<file path="src/rtl/instr_encoder.sv">
// rtl/instr_encoder.sv - field-level requests to 32-bit R/I-type words, buffered in a FIFO
// Optional feature: ENC_PARITY_EN adds out_parity, stored as a 33rd FIFO bit.
module instr_encoder #(
  parameter int DEPTH = 4,
  parameter int CNT_W = 3
) (
  input  logic             clk,
  input  logic             rst_n,
  input  logic             in_valid,
  output logic             in_ready,
  input  logic [3:0]       in_op,
  input  logic [4:0]       in_rs,
  input  logic [4:0]       in_rt,
  input  logic [4:0]       in_rd,
  input  logic [4:0]       in_shamt,
  input  logic [15:0]      in_imm,
  output logic             out_valid,
  input  logic             out_ready,
  output logic [31:0]      out_instr,
  output logic             err,
  output logic [CNT_W-1:0] count
`ifdef ENC_PARITY_EN
  ,
  output logic             out_parity
`endif
);

  localparam int AW = $clog2(DEPTH);
`ifdef ENC_PARITY_EN
  localparam int DW = 33;
`else
  localparam int DW = 32;
`endif
  localparam logic [CNT_W-1:0] DEPTH_C = CNT_W'(DEPTH);

  logic [DW-1:0]    mem_q [DEPTH];
  logic [AW-1:0]    wr_ptr_q, wr_ptr_d;
  logic [AW-1:0]    rd_ptr_q, rd_ptr_d;
  logic [CNT_W-1:0] count_q, count_d;
  logic             err_q, err_d;

  logic [31:0]      enc_word;
  logic             enc_legal;
  logic [DW-1:0]    wr_data;
  logic             accept, push, pop;

  always_comb begin
    enc_word  = 32'h0;
    enc_legal = 1'b1;
    case (in_op)
      4'd0: enc_word = {6'b000000, in_rs, in_rt, in_rd, 5'd0, 6'b100000};
      4'd1: enc_word = {6'b000000, in_rs, in_rt, in_rd, 5'd0, 6'b100010};
      4'd2: enc_word = {6'b000000, in_rs, in_rt, in_rd, 5'd0, 6'b100100};
      4'd3: enc_word = {6'b000000, in_rs, in_rt, in_rd, 5'd0, 6'b100101};
      4'd4: enc_word = {6'b000000, in_rs, in_rt, in_rd, 5'd0, 6'b101010};
      4'd5: enc_word = {6'b000000, 5'd0, in_rt, in_rd, in_shamt, 6'b000000};
      4'd6: enc_word = {6'b100011, in_rs, in_rt, in_imm};
      4'd7: enc_word = {6'b101011, in_rs, in_rt, in_imm};
      4'd8: enc_word = {6'b000100, in_rs, in_rt, in_imm};
      4'd9: enc_word = {6'b001000, in_rs, in_rt, in_imm};
      default: enc_legal = 1'b0;
    endcase
  end

`ifdef ENC_PARITY_EN
  assign wr_data = {^enc_word, enc_word};
`else
  assign wr_data = enc_word;
`endif

  // Full/empty come only from the registered count; no same-cycle pass-through.
  assign in_ready  = (count_q < DEPTH_C);
  assign out_valid = (count_q != '0);
  assign accept    = in_valid && in_ready;
  assign push      = accept && enc_legal;
  assign pop       = out_valid && out_ready;

  always_comb begin
    wr_ptr_d = wr_ptr_q;
    rd_ptr_d = rd_ptr_q;
    count_d  = count_q;
    err_d    = accept && !enc_legal;
    if (push) wr_ptr_d = wr_ptr_q + AW'(1);
    if (pop)  rd_ptr_d = rd_ptr_q + AW'(1);
    if (push && !pop)      count_d = count_q + CNT_W'(1);
    else if (pop && !push) count_d = count_q - CNT_W'(1);
  end

  always_ff @(posedge clk or negedge rst_n) begin
    if (!rst_n) begin
      wr_ptr_q <= '0;
      rd_ptr_q <= '0;
      count_q  <= '0;
      err_q    <= 1'b0;
    end else begin
      wr_ptr_q <= wr_ptr_d;
      rd_ptr_q <= rd_ptr_d;
      count_q  <= count_d;
      err_q    <= err_d;
    end
  end

  // Storage needs no reset: the head is masked to zero whenever count is zero.
  always_ff @(posedge clk) begin
    if (push) mem_q[wr_ptr_q] <= wr_data;
  end

  assign out_instr = out_valid ? mem_q[rd_ptr_q][31:0] : 32'h0;
  assign err       = err_q;
  assign count     = count_q;

`ifdef ENC_PARITY_EN
  assign out_parity = out_valid ? mem_q[rd_ptr_q][32] : 1'b0;
`endif

endmodule

</file>
<file path="config.mk">
export PLATFORM = asap7
export DESIGN_NAME = instr_encoder
export DESIGN_NICKNAME = d
export VERILOG_FILES = /design/src/rtl/instr_encoder.sv
export SDC_FILE = /design/constraint.sdc
export NUM_CORES = 1
export LEC_CHECK = 0
export BUFFER_PORTS_ARGS = -buffer_cell BUFx2_ASAP7_75t_R
export CORE_ASPECT_RATIO = 0.7
export CORE_UTILIZATION = 43
export CORNER = BC
export DETAILED_ROUTE_END_ITERATION = 7
export SLEW_MARGIN = 20
export SYNTH_ARGS = -nofsm -noshare
export SYNTH_HDL_FRONTEND = slang
export SYNTH_SLANG_ARGS = --single-unit
</file>
<file path="constraint.sdc">
# times in ps, capacitances in fF
create_clock -name clk -period 520 [get_ports clk]
set_input_delay 78 -clock clk [delete_from_list [all_inputs] [get_ports clk]]
set_output_delay 78 -clock clk [all_outputs]
set_load 2 [all_outputs]
</file>
Word-level counts from Yosys, hierarchy flattened
Memory sizes are Yosys's and may differ from the RTL's.
Index checks and enable logic that the tools add are counted.
{ "totals": {"ff_bits": 8, "in_bits": 44, "word_cells": 39, "mem_count": 1, "out_inout_bits": 38, "ram_bits": 128} }
{ "classes": {"addsub": 4, "n_reduce_logical": 13, "order_cmp": 1, "mux": 7, "n_eq_ne": 9} }
{ "mem_list": {"columns": ["memory", "depth", "word_bits", "read_ports", "rd_ports_with_merged_regs", "write_ports", "line_no", "text"], "rows": [
  ["mem_q", 4, 32, 1, 0, 1, "36", "logic [DW-1:0] mem_q [DEPTH];"]
]} }
{ "ops": {"columns": ["cell", "count"], "rows": [
  ["32-bit one-hot mux with 10 select lines", 1],
  ["32-bit two-way mux", 1],
  ["4-bit by 3-bit == test with 1-bit output (second input constant)", 4],
  ["10-bit OR reduction", 1],
  ["4-bit by 2-bit == test with 1-bit output (second input constant)", 2],
  ["4-bit == test (second input constant)", 2],
  ["1-bit logical AND", 6],
  ["3-bit two-way mux", 2],
  ["2-bit by 1-bit adder with 2-bit output (second input constant)", 2],
  ["4-bit by 1-bit == test with 1-bit output (second input constant)", 1],
  ["4-bit logical NOT", 1],
  ["3-bit by 1-bit adder with 3-bit output (second input constant)", 1],
  ["1-bit logical NOT", 3],
  ["3-bit < comparator (second input constant)", 1],
  ["1-bit two-way mux", 3],
  ["3-bit nonzero test", 1],
  ["3-bit by 1-bit subtractor with 3-bit output (second input constant)", 1],
  ["2-bit nonzero test", 1]
]} }

Depth between registers and ports, before layout
Gate-level depths: netlist of the first run.
{ "logic_depth": {"word_depth": 8, "mapped_depth": 7, "mapped_depth_nobuf": 6} }

Worst setup path before layout of the first run
No wires, ideal clock.
{ "synth_timing": {"kind": "register -> output", "from": "register rd_ptr_q[1]", "to": "output port out_instr[27]", "path_stages_with_launch": 7, "required_ps": 442.0, "path_buffers": 4, "arrival_time_ps": 168.3, "setup_slack_ps": 273.7, "cell_sequence": "DFFASRHQNx1 BUFx2 BUFx2 BUFx2 OA211x2 OA21x2 BUFx2"} }
{ "synth_via": {"elab_chain_cells": 2} }
{ "synth_lines": {"columns": ["item", "line_no", "text"], "rows": [
  ["start: declaration", "38", "logic [AW-1:0] rd_ptr_q, rd_ptr_d;"],
  ["start signal: assignment", "97", "rd_ptr_q <= rd_ptr_d;"],
  ["memory 4 x 32 bit", null, null],
  ["32-bit two-way mux", "108", "assign out_instr = out_valid ? mem_q[rd_ptr_q][31:0] : 32'h0;"],
  ["end: declaration", "19", "output logic [31:0] out_instr,"]
]} }
No other way between the ends.

Final worst setup path of the first run
{ "layout_timing": {"from": "register count_q[2], in the netlist count[2]", "to": "output port out_instr[27]"} }
{ "layout_via": {"elab_chain_cells": 2} }
{ "layout_lines": {"columns": ["item", "line_no", "text"], "rows": [
  ["start: declaration", "39", "logic [CNT_W-1:0] count_q, count_d;"],
  ["start signal: assignment", "98", "count_q <= count_d;"],
  ["3-bit nonzero test", "73", "assign out_valid = (count_q != '0);"],
  ["32-bit two-way mux", "108", null]
]} }
No other way between the ends.

==> results.md, run 1 <==
Yosys:
- The synthesis-stage register bit count is 124.
- The most frequent cell after synthesis is NAND2x1.
- The synthesized instance count is approximately 740.
- The commonest cells after synthesis are NAND2x1, OA21x2, DFFHQNx1.
- The synthesized area divided by synthesized cell count is roughly 0.13 µm².
- The synthesized design spends more area on one cell type than any other, namely DFFHQNx1.
- By area the synthesized netlist is led by DFFHQNx1, NAND2x1, OA21x2.
- The area of the mapped netlist is slightly above 90 µm².
- The register area share after synthesis is 39.8%.
- The dominant synthesized flop cell is DFFHQNx1.
- The share of synthesized area in the top cell type comes to between 30 and 40%.
- The count of unique library cells instantiated by Yosys is 33.
- The async set-or-reset flop fraction in the synthesized netlist is around 6.5%.
- The count of yosys warnings during synthesis is 1.

Global route:
- The peak-usage layer in the global routing report is M2.
- The largest net degree at the start of global routing is between 60 and 70.
- Across every metal layer, demand over resource in global routing totals approximately 8.3%.
- The routing usage on M2 is between 20% and 30%.
- Global routing finished with a remaining overflow of 0.
- For this run, global-route usage on M3 was measured as between 10% and 20%.
- The first-pass GRT wire length is between 2000 and 3000 µm.
- In the global route stage, M4 resource usage came out at 3.43%.
- The number of global-route vias before repair is roughly 5900.

Pwr:
- The cell area power density is 22900 nW/µm².
- The leakage power summed over all cells is ~64 nW.
- The peak supply drop is 0.00459 V.

Setup path:
- The largest fanout on the critical path is 34.
- For the worst setup path, the data required time is about 440 ps.
- The arrival time of data at the critical path endpoint is approximately 280 ps.
- The class of the most critical setup path is flop to output pin.
- The critical path startpoint category is a flop.
- The endpoint type of the worst setup path is an output pin.

Routing:
- After detailed routing, the number of vias per cell comes to 7.25.
- The starting DRC count in detailed routing is around 140.
- After detailed routing, the number of remaining DRC violations is 0.
- The wire length after detailed routing is 1900 µm.
- The count of nets left with antenna violations after detail routing is 0.
- The total via count after detailed routing is between 6000 and 7000.
- The number of iterations in the first detailed-routing pass is 4.
- After detailed routing, the average wire length per cell comes to about 2.1 µm.

Job:
- Across the run, the number of max-cap violations was 0.

Final layout:
- After filler insertion, the fill cell instance count of the layout stands at ~1100.
- Compared with the post-synthesis result, the final layout area differs by 10.9%.
- The fraction of final layout cells with drive strength greater than 1 is between 40% and 50%.
- The post-layout net count is 836.
- Summing all non-filler instances in the final layout gives an area of around 100 µm².
- Excluding fillers, the count of instances in the completed layout stands at ~890.
- The number of diodes added for antenna fixing is 0.

Placement:
- The final RePlAce weighted congestion is ~0.53.
- In this run the cell area measured after placement is just under 100 µm².
- The number of cells in the design after placement is roughly 860.
- The number of input and output port buffers inserted is 80.
- The post-detailed-placement half-perimeter wirelength is 1220 µm.

STA:
- For the pin with the worst max-slew slack, the measured transition is around 240 ps.
- The number of endpoints with negative hold slack in the final report was 0.
- The routed design could run at a clock period as short as ~360 ps.
- Setup repair after global routing left no endpoint under its margin.
- The post-route worst hold slack is about 14 ps.
- The relative slew slack is between 20% and 30%.
- The final-report max-slew violation count is 0.
- Derived from the worst setup path, the maximum achievable clock frequency is 2770 MHz.
- Setup violations remaining at the end of the flow were counted as 0.
- Adding up every negative setup slack in the final design gives 0 ps.
- The final clock period utilization by the worst path is between 60% and 70%.
- The clock arrives with about 3.4 ps of skew.

Floorplanning:
- The starting utilization of the core area is a little over two fifths.
- The core outline area is ~210 µm².
- In this run the core area contains 45 standard-cell rows.
- The top-level I/O count is between 80 and 90.
- The die outline height is between 10 and 15 µm.
- The chip width is 19.5 µm.
- The total die area is between 200 and 300 µm².

Clock tree:
- The count of H-tree levels built during CTS is 4.
- The number of gates resized after CTS was 0.
- The clock transition at the registers of the reported paths is between 10 and 15 ps.
- The buffer type at the clock tree root is BUFx4.
- Counting every sink on the clock net gives 124.
- The clock insertion delay at the later pin of the skew report is a little over 60 ps.
- The buffer depth of the longest clock path is 2.
- TritonCTS built the clock tree.
- Buffers inserted to repair hold after CTS numbered 0.
- Buffers inserted during clock tree synthesis total 17.
- Once the clock tree was built, the setup fixing pass inserted 0 buffers.

Worst hold path:
- The path type of the worst min-delay path is input port to async pin.

Outcome:
- The run finished with clean final reports.
per-stage QoR:
stage,setup slack (ps),power [mW],utilization (%)
5_1_grt,147,2.44,48.3
3_3_place_gp,205,1.90,45.5
2_1_floorplan,274,1.73,-
6_report,159,2.36,48.3
4_1_cts,160,2.37,48.3
3_5_place_dp,202,1.91,45.5
cell type report:
type / count / area (µm²) / share of cell area [%]
well taps: 90 / 2.62 / 2.55
flip-flops and latches: 124 / 36.9 / 35.9
tie cells: 9 / 0.394 / 0.383
multi-input cells: 482 / 47.5 / 46.2
inverters: 72 / 3.18 / 3.09
clock buffers: 32 / 5.98 / 5.82
repair buffers: 85 / 6.27 / 6.10
routing by layer:
layer	vias to the layer above	wire (µm)
M3	351	807
M2	3524	876
M1	2565	-
M5	0	31
M7	-	0
M6	0	0
M4	39	182
sequential cells by signal (all words and copies together) (netlist names):
signal and count:
mem_q 116, count 3, rd_ptr_q 2, wr_ptr_q 2, err 1
critical path: stages, from the launching register on:
cell         delay, ps
DFFASRHQNx1         58
NAND3x1             97
OA21x2              36
BUFx2               17
worst paths after layout:
kind,from,end,slack [ps],cells after the start
max,count[2]$_DFFE_PN0P_,out_instr[27],159,3
min reg2reg,mem_q[3][18]$_DFFE_PP_,mem_q[3][18]$_DFFE_PP_,45,2
max in group asynchronous,rst_n,rd_ptr_q[1]$_DFFE_PN0P_,491,1
max reg2reg,count[2]$_DFFE_PN0P_,count[1]$_DFFE_PN0P_,203,6
min in group clk,out_ready,count[2]$_DFFE_PN0P_,43,3
min,rst_n,count[0]$_DFFE_PN0P_,14,1
report_power, final:
group	internal (mW)	switching [mW]	total (mW)
Clock	0.310	0.147	0.458
Sequential	0.686	0.124	0.810
Combinational	0.629	0.461	1.09
Total	1.63	0.732	2.36
placed cells by master, fill, tap and decap left out, types with 6 or more instances in the layout:
master / instances
AND2x2: 49
AO32x1: 6
OA21x2: 122
AO21x2: 13
AO21x1: 23
INVx1: 71
NAND2x1: 143
BUFx4f: 7
TIEHIx1: 8
DFFASRHQNx1: 8
AND4x1: 12
OA211x2: 66
DFFHQNx1: 116
BUFx10: 16
AOI21x1: 6
AND3x1: 9
BUFx2: 83
OR3x1: 10
kinds of logic after synthesis:
kind of cell / synth area share [%]
xor+xnor: 0.865
other cells: 0.0944
buf+inv: 8.94
simple gates: 22.6
compound gates: 27.5
flops: 39.8
fa+ha+maj: 0.220
No activity file was read; power rests on OpenSTA's default activity.
==> inputs of run 2 (changes only) <==
Clock period 520 ps to 365 ps, I/O delays scaled along.
==> run 2 against run 1 <==
Against the previous run: non-clock buffer count increased by 7; setup slack got worse by 110 ps; largest power group unchanged; flip-flop and latch count unchanged.
==> results.md, run 2 (synthesis gave the netlist of run 1 again) <==
Clock tree:
- TritonCTS built the clock tree.
- The clock insertion delay at the later pin of the skew report is roughly 60 ps.
- The count of H-tree levels built during CTS is 4.
- The longest clock path from root to sink contains 2 buffers.
- The number of setup buffers added after CTS is 0.
- The clock transition at the registers of the reported paths is roughly 11 ps.
- The TritonCTS buffer count is 17.
- For this design, the sink count on the clock tree is approximately 120.
- The buffer type at the clock tree root is BUFx4.

Setup path:
- The critical path's largest stage delay is a little over 60 ps.
- The number of cells on the worst reg-to-reg path is 5.
- At the worst endpoint, the required time is 310 ps.
- The signal on the critical path passes through INVx1 > OA211x2 > OA21x2 > BUFx2.
- The worst register-to-register path begins at count[2]$_DFFE_PN0P_.
- The number of buffer and inverter stages on the critical path is 2.
- The critical path in this run is classified as flop to output pin.
- The arrival time of data at the critical path endpoint is 264 ps.
- For this design, the slowest cell found on the critical path is OA211x2.
- The reg-to-reg critical path endpoint is mem_q[2][12]$_DFFE_PP_.
- STA classifies the critical path startpoint as a flop.
- In this run the worst path has a maximum fanout of 30.
- Grouping stages by cell kind, the critical path spends the most delay in compound AO/OA/AOI/OAI gates.
- The endpoint type of the worst setup path is an output pin.
- In this run the register-to-register setup slack is roughly 110 ps.

Final layout:
- The filler cells instantiated in the layout total 1062.
- The flip-flop count of the largest register, all copies and words added is ~120.
- Cells with a size suffix above 1 make up between 40% and 50% of the layout.
- The post-layout net count is 843.
- The post-synthesis to final-layout area growth is 12.1%.
- Leaving out fill and tap cells, the most frequent cell in the layout is NAND2x1.
- mem_q holds more flip-flops than any other register.
- 0 antenna diodes ended up in the layout.
- In the layout the commonest cells are NAND2x1, OA21x2, DFFHQNx1.

Global route:
- The number of global-route vias before repair came to 5814.
- Global routing consumed, over all layers together, 8.40% of the routing resources.
- The total overflow reported by the global router is 0.
- The first global-routing pass estimated slightly above 3000 µm of wire.
- Entering global routing, the biggest net connects 73 pins.

Outcome:
- The flow ran to the end, and the final reports show no timing, DRC or antenna violations.

STA:
- Across the routed clock network, the largest skew measured is 3.69 ps.
- The relative slew slack is about half.
- Static timing analysis puts the maximum clock frequency at about 3100 MHz.
- The final setup violation count is 0.
- The time the worst path needs with I/O delays and setup is 319 ps.
- Setup repair after global routing left no endpoint under its margin.
- The number of endpoints with negative hold slack in the final report is 0.
- For the pin with the worst max-slew slack, the measured transition is about 160 ps.
- The setup total negative slack is 0 ps.
- The final clock period utilization by the worst path is between 80% and 90%.
- The final-report max-slew violation count is 0.

Routing:
- Once detail routing completed, the nets flagged for antenna violations numbered 0.
- The M3 wire length is around 800 µm.
- The first routing iteration left 135 violations.
- The total via count after detailed routing is around 6500.
- Dividing the detail-routed wire length by the instance count gives about 2.1 µm.
- The detailed-route vias per instance is 7.24.
- The first TritonRoute pass finished after 4 iterations.
- For this block, the routed nets add up to 1910 µm of wire.
- The DRC violation count after routing is 0.
- After detailed routing, the wire length on M2 is ~930 µm.
- The length of routed M4 wiring is about 170 µm.

Pwr:
- Registers are responsible for around a third of the overall power.
- The leakage power summed over all cells is about 66 nW.
- The portion of total power attributed to the clock network is roughly 20%.
- The total power is 3.39 mW.
- The cell area power density is 32600 nW/µm².
- Of the total power, combinational logic draws 45.6%.
- Across the VDD grid, the largest voltage drop is a little over 0.01 V.
- The internal power of the cells totals between 2 and 2.5 mW.
- Summed over all nets, the switching power comes to around 1.1 mW.
- The switching portion of total power is around 31%.

Floorplanning:
- The chip width is 19.5 µm.
- In this run the vertical extent of the chip is 14.3 µm.
- In this run the core area contains 45 standard-cell rows.
- The core outline area is between 200 and 250 µm².
- The top-level I/O count is 82.
- The total die area is roughly 280 µm².
- Once the floorplan was initialized, standard cells occupied 43.6% of the core.

Placement:
- Routability-driven placement finished with a final weighted congestion of roughly 0.53.
- The HPWL after detailed placement is 1290 µm.
- The count of buffers added on input and output ports is 80.

Worst hold path:
- The path type of the worst min-delay path is input port to async pin.

Job:
- The reported max-cap violation count is 0.
## run 2: worst max-delay path by stage
stage / startpoint / to / slack (ps) / cells past startpoint
global route: rd_ptr_q[0]$_DFFE_PN0P_ / out_instr[28] / 36 / 4
detailed placement: in_op[1] / mem_q[2][28]$_DFFE_PP_ / 83 / 6
global placement: in_op[1] / mem_q[2][29]$_DFFE_PP_ / 85 / 6
finish: rd_ptr_q[0]$_DFFE_PN0P_ / out_instr[28] / 46 / 4
floorplan: rd_ptr_q[1]$_DFFE_PN0P_ / out_instr[27] / 142 / 6
CTS: rd_ptr_q[0]$_DFFE_PN0P_ / out_instr[28] / 45 / 4
## run 2: final cells by class
class                      count  area (µm²)  share of cell area (%)
multi-input combinational    482        47.5                    45.7
sequential                   124        36.9                    35.5
timing repair buffer          92        7.03                    6.76
clock buffer                  28        6.04                    5.81
inverter                      72        3.18                    3.06
tap                           90        2.62                    2.53
tie                            9       0.394                   0.379
clock inverter                 4       0.321                   0.309
## run 2: repair_timing
item | 4_1_cts | 5_1_grt
hold endpoints to repair | 8 | 2
gates resized for setup | 0 | 0
hold buffers | 1 | 1
## run 2: through the flow
step / instances / utilization, % / hold WS [ps] / setup WS (ps) / cell area, µm²
floorplan: 745 / - / 37.8 / 142 / 93.0
global placement: 867 / 45.8 / 44.4 / 85.0 / 97.4
detailed placement: 867 / 45.8 / 44.6 / 82.6 / 97.4
CTS: 900 / 48.8 / 0.319 / 44.8 / 104
global route: 901 / 48.9 / 10.5 / 35.6 / 104
finish: 901 / 48.9 / 13.4 / 46.4 / 104
## run 2: layer usage
layer / share of wire (%) / GRT usage, %
M2: 49 / 22.7
M3: 41 / 13.8
M4: 8.7 / 3.29
M5: 1.4 / 1.56
M6: 0 / 0
M7: 0 / 0
## run 2: worst reg2reg max path: cells and delay by family (launching register included)
family	cells	stage delay (ps)
AO/OA/AOI/OAI	1	18
buffers and inverters	1	48
flip-flops	1	58
AND/OR/NAND/NOR	3	121
## run 2: power by group through the flow
stage | Clock, mW | Sequential [mW] | Combinational (mW)
after floorplan | 0 | 1.16 | 1.31
after global placement | 0 | 1.17 | 1.54
after detailed placement | 0 | 1.17 | 1.55
after CTS | 0.696 | 1.16 | 1.55
after global routing | 0.714 | 1.17 | 1.62
final | 0.690 | 1.15 | 1.54
==> inputs of run 3 (changes only) <==
Settings changed: CORE_UTILIZATION 43 to 45, PLACE_DENSITY from default to 0.66.
==> run 3 against run 2 <==
Against the previous run: flip-flop and latch count stayed put; setup slack worse by 11 ps; clock-buffer cell count is 2 higher; utilization is 1.7 points higher; register-to-register slack better by 6 ps.
==> results.md, run 3 (synthesis gave the netlist of run 1 again) <==
Final layout:
- The filler cell count is approximately 1000.
- The number of diodes added for antenna fixing is 0.
- After routing the design area is just over 100 µm².
- The leading cell type in the layout, fill and taps excluded is NAND2x1.
- The fraction of final layout cells with drive strength greater than 1 is a little under half.
- The post-layout net count is 841.
- The post-synthesis to final-layout area growth is 11.1%.
- The register ranked first by flip-flop count is mem_q.
- The top cell types in the final layout, fill and taps aside, are NAND2x1, OA21x2, DFFHQNx1.
- The flip-flop count of the largest register, all copies and words added is ~120.

Global route:
- The aggregate global-route resource usage is 8.62%.
- For this run the aggregate overflow at the end of global routing stands at 0.
- The number of global-route vias before repair is a little under 6000.
- The first global-routing pass estimated slightly below 3000 µm of wire.
- The largest net degree at the start of global routing is ~120.

Setup path:
- The slowest cell on the critical path is DFFASRHQNx1.
- The critical path's largest stage delay is just over 40 ps.
- The worst setup path is captured at an output pin.
- The worst register-to-register path has a setup slack of roughly 120 ps.
- The worst setup path is launched from a flop.
- Measured in cells, the most critical reg-to-reg path has a length of 5.
- The gate family responsible for the most delay along the worst path is buffers and inverters.
- The class of the most critical setup path is flop to output pin.
- The endpoint identified for the worst register-to-register timing path is mem_q[0][19]$_DFFE_PP_.
- The arrival time of data at the critical path endpoint is around 280 ps.
- The number of buffer and inverter stages on the critical path is 2.
- The data required time at the worst endpoint is about 310 ps.
- The beginning of the worst register-to-register path is count[2]$_DFFE_PN0P_.
- Walking the worst path, the cells encountered are BUFx6f > NAND2x1 > OA211x2 > OA21x2 > BUFx2.
- The largest fanout on the critical path is 117.

Clock tree:
- The buffer depth of the longest clock path is 2.
- The TritonCTS buffer count is 17.
- The H-tree generated during clock tree synthesis spans 4 levels.
- The later pin in the worst-skew pair is clocked with a latency of approximately 61 ps.
- TritonCTS built the clock tree.
- The number of resized instances in the post-cts repair step is 0.
- The number of clock sinks is 124.
- The clock transition at the registers of the reported paths is 10 ps.
- The buffer type at the clock tree root is BUFx4.

STA:
- Headroom to the max-slew limit came out at between 30 and 40%.
- The final-report max-slew violation count was 0.
- After layout, the worst path uses between 90% and 100% of the clock period.
- Setup total negative slack on the finished layout was measured at 0 ps.
- The number of endpoints with negative hold slack in the final report came to 0.
- For the pin with the worst max-slew slack, the measured transition is about 200 ps.
- Setup repair after global routing left no endpoint under its margin.
- The maximum operating frequency is roughly 3000 MHz.
- Setup violations remaining at the end of the flow were counted as 0.
- Clock skew on the completed layout was measured at approximately 3.5 ps.
- After layout, the minimum clock period comes to 330 ps.

Pwr:
- The portion of total power attributed to the clock network is a little under a fifth.
- The leakage power summed over all cells is 65.1 nW.
- The peak supply drop is ~0.0074 V.
- The internal portion of the total power is between 2 and 2.5 mW.
- The sequential share of power is 34.9%.
- The net switching power figure is roughly 1.0 mW.
- Of the total power, the share spent switching nets is 31.6%.
- In this run, the combinational gates consume between 40 and 50% of the power.
- For this design the ratio of total power to cell area is 32200 nW/µm².

Job:
- Max-cap violations in this run came to 0.

Outcome:
- The run finished with clean final reports.

Routing:
- The detailed router used layers up to and including M5.
- The total via count after detailed routing is 6613.
- The M3 wire length is between 700 and 800 µm.
- The routed length per instance is 2.08 µm.
- The DRC violation count after routing is 0.
- The count of nets left with antenna violations after detail routing is 0.
- The wire length after detailed routing is roughly 1900 µm.
- For this run, the detailed router's first-pass iteration total came to 4.
- Dividing the detail-routed via count by the number of cells gives around 7.4.
- For this block, the initial DRC count from the detailed router was between 150 and 200.
- For this block, wires on M2 add up to between 800 and 900 µm.
- The length of routed M4 wiring is around 220 µm.

Floorplanning:
- The chip width is approximately 19 µm.
- The die outline height is 14.0 µm.
- For this configuration, the core starts out at a cell density of between 40% and 50%.
- The core region is approximately 200 µm².
- The floorplan row count is 44.
- The floorplan step defined a die boundary enclosing roughly 270 µm².
- just over 80 I/O pins were placed.

Worst hold path:
- The path type of the worst min-delay path is input port to async pin.

Placement:
- The placement-stage cell area is 97.3 µm².
- At the end of routability-driven placement, the weighted congestion stood at between 0.5 and 0.6.
- The post-detailed-placement half-perimeter wirelength is approximately 1300 µm.
- During placement, the flow inserted port buffers numbering 80.
run 3: routing by layer:
metal,vias to the layer above,track usage (%)
M3,415,14.6
M5,0,1.74
M1,2574,-
M4,39,4.13
M2,3585,21.9
M7,-,0
M6,0,0
run 3: worst min-delay path, stage by stage:
cell and delay, ps:
BUFx2 10, BUFx2 11, BUFx2 21
run 3: final cells by class:
cell class | count | area (µm²) | area share [%]
well taps | 88 | 2.57 | 2.49
clock buffers | 30 | 5.38 | 5.23
tie cells | 9 | 0.394 | 0.382
clock inverters | 2 | 0.146 | 0.142
flip-flops and latches | 124 | 36.9 | 35.8
multi-input cells | 482 | 47.5 | 46.1
repair buffers | 90 | 6.97 | 6.77
inverters | 72 | 3.18 | 3.09
run 3: power by group through the flow:
stage	combinational, mW	clock (mW)	sequential (mW)
floorplan	1.31	0	1.16
global placement	1.53	0	1.17
detailed placement	1.55	0	1.17
CTS	1.55	0.611	1.16
global route	1.62	0.627	1.17
finish	1.55	0.608	1.16
run 3: timing repair:
| item | in CTS | in global routing |
|---|---|---|
| setup buffers | 0 | 0 |
| hold buffers | 1 | 1 |
| hold endpoints to repair | 8 | 2 |
run 3: through the flow:
stage	hold WS [ps]	cells	total power [mW]	worst slack [ps]	util [%]
after floorplan	37.8	745	2.47	142	-
after global placement	44.3	863	2.70	93.0	47.8
after detailed placement	44.6	863	2.72	90.5	47.8
after CTS	0.767	896	3.32	44.5	50.6
after global routing	11.5	897	3.42	34.3	50.6
final	13.8	897	3.31	35.1	50.6
run 3: worst max path at each step:
stage | from | endpoint | slack, ps | depth (start not counted)
after detailed placement | in_op[1] | mem_q[2][2]$_DFFE_PP_ | 91 | 6
after global placement | in_op[1] | mem_q[0][28]$_DFFE_PP_ | 93 | 6
after floorplan | rd_ptr_q[1]$_DFFE_PN0P_ | out_instr[27] | 142 | 6
after global routing | rd_ptr_q[1]$_DFFE_PN0P_ | out_instr[12] | 34 | 5
final | rd_ptr_q[1]$_DFFE_PN0P_ | out_instr[16] | 35 | 5
after CTS | rd_ptr_q[0]$_DFFE_PN0P_ | out_instr[26] | 45 | 4
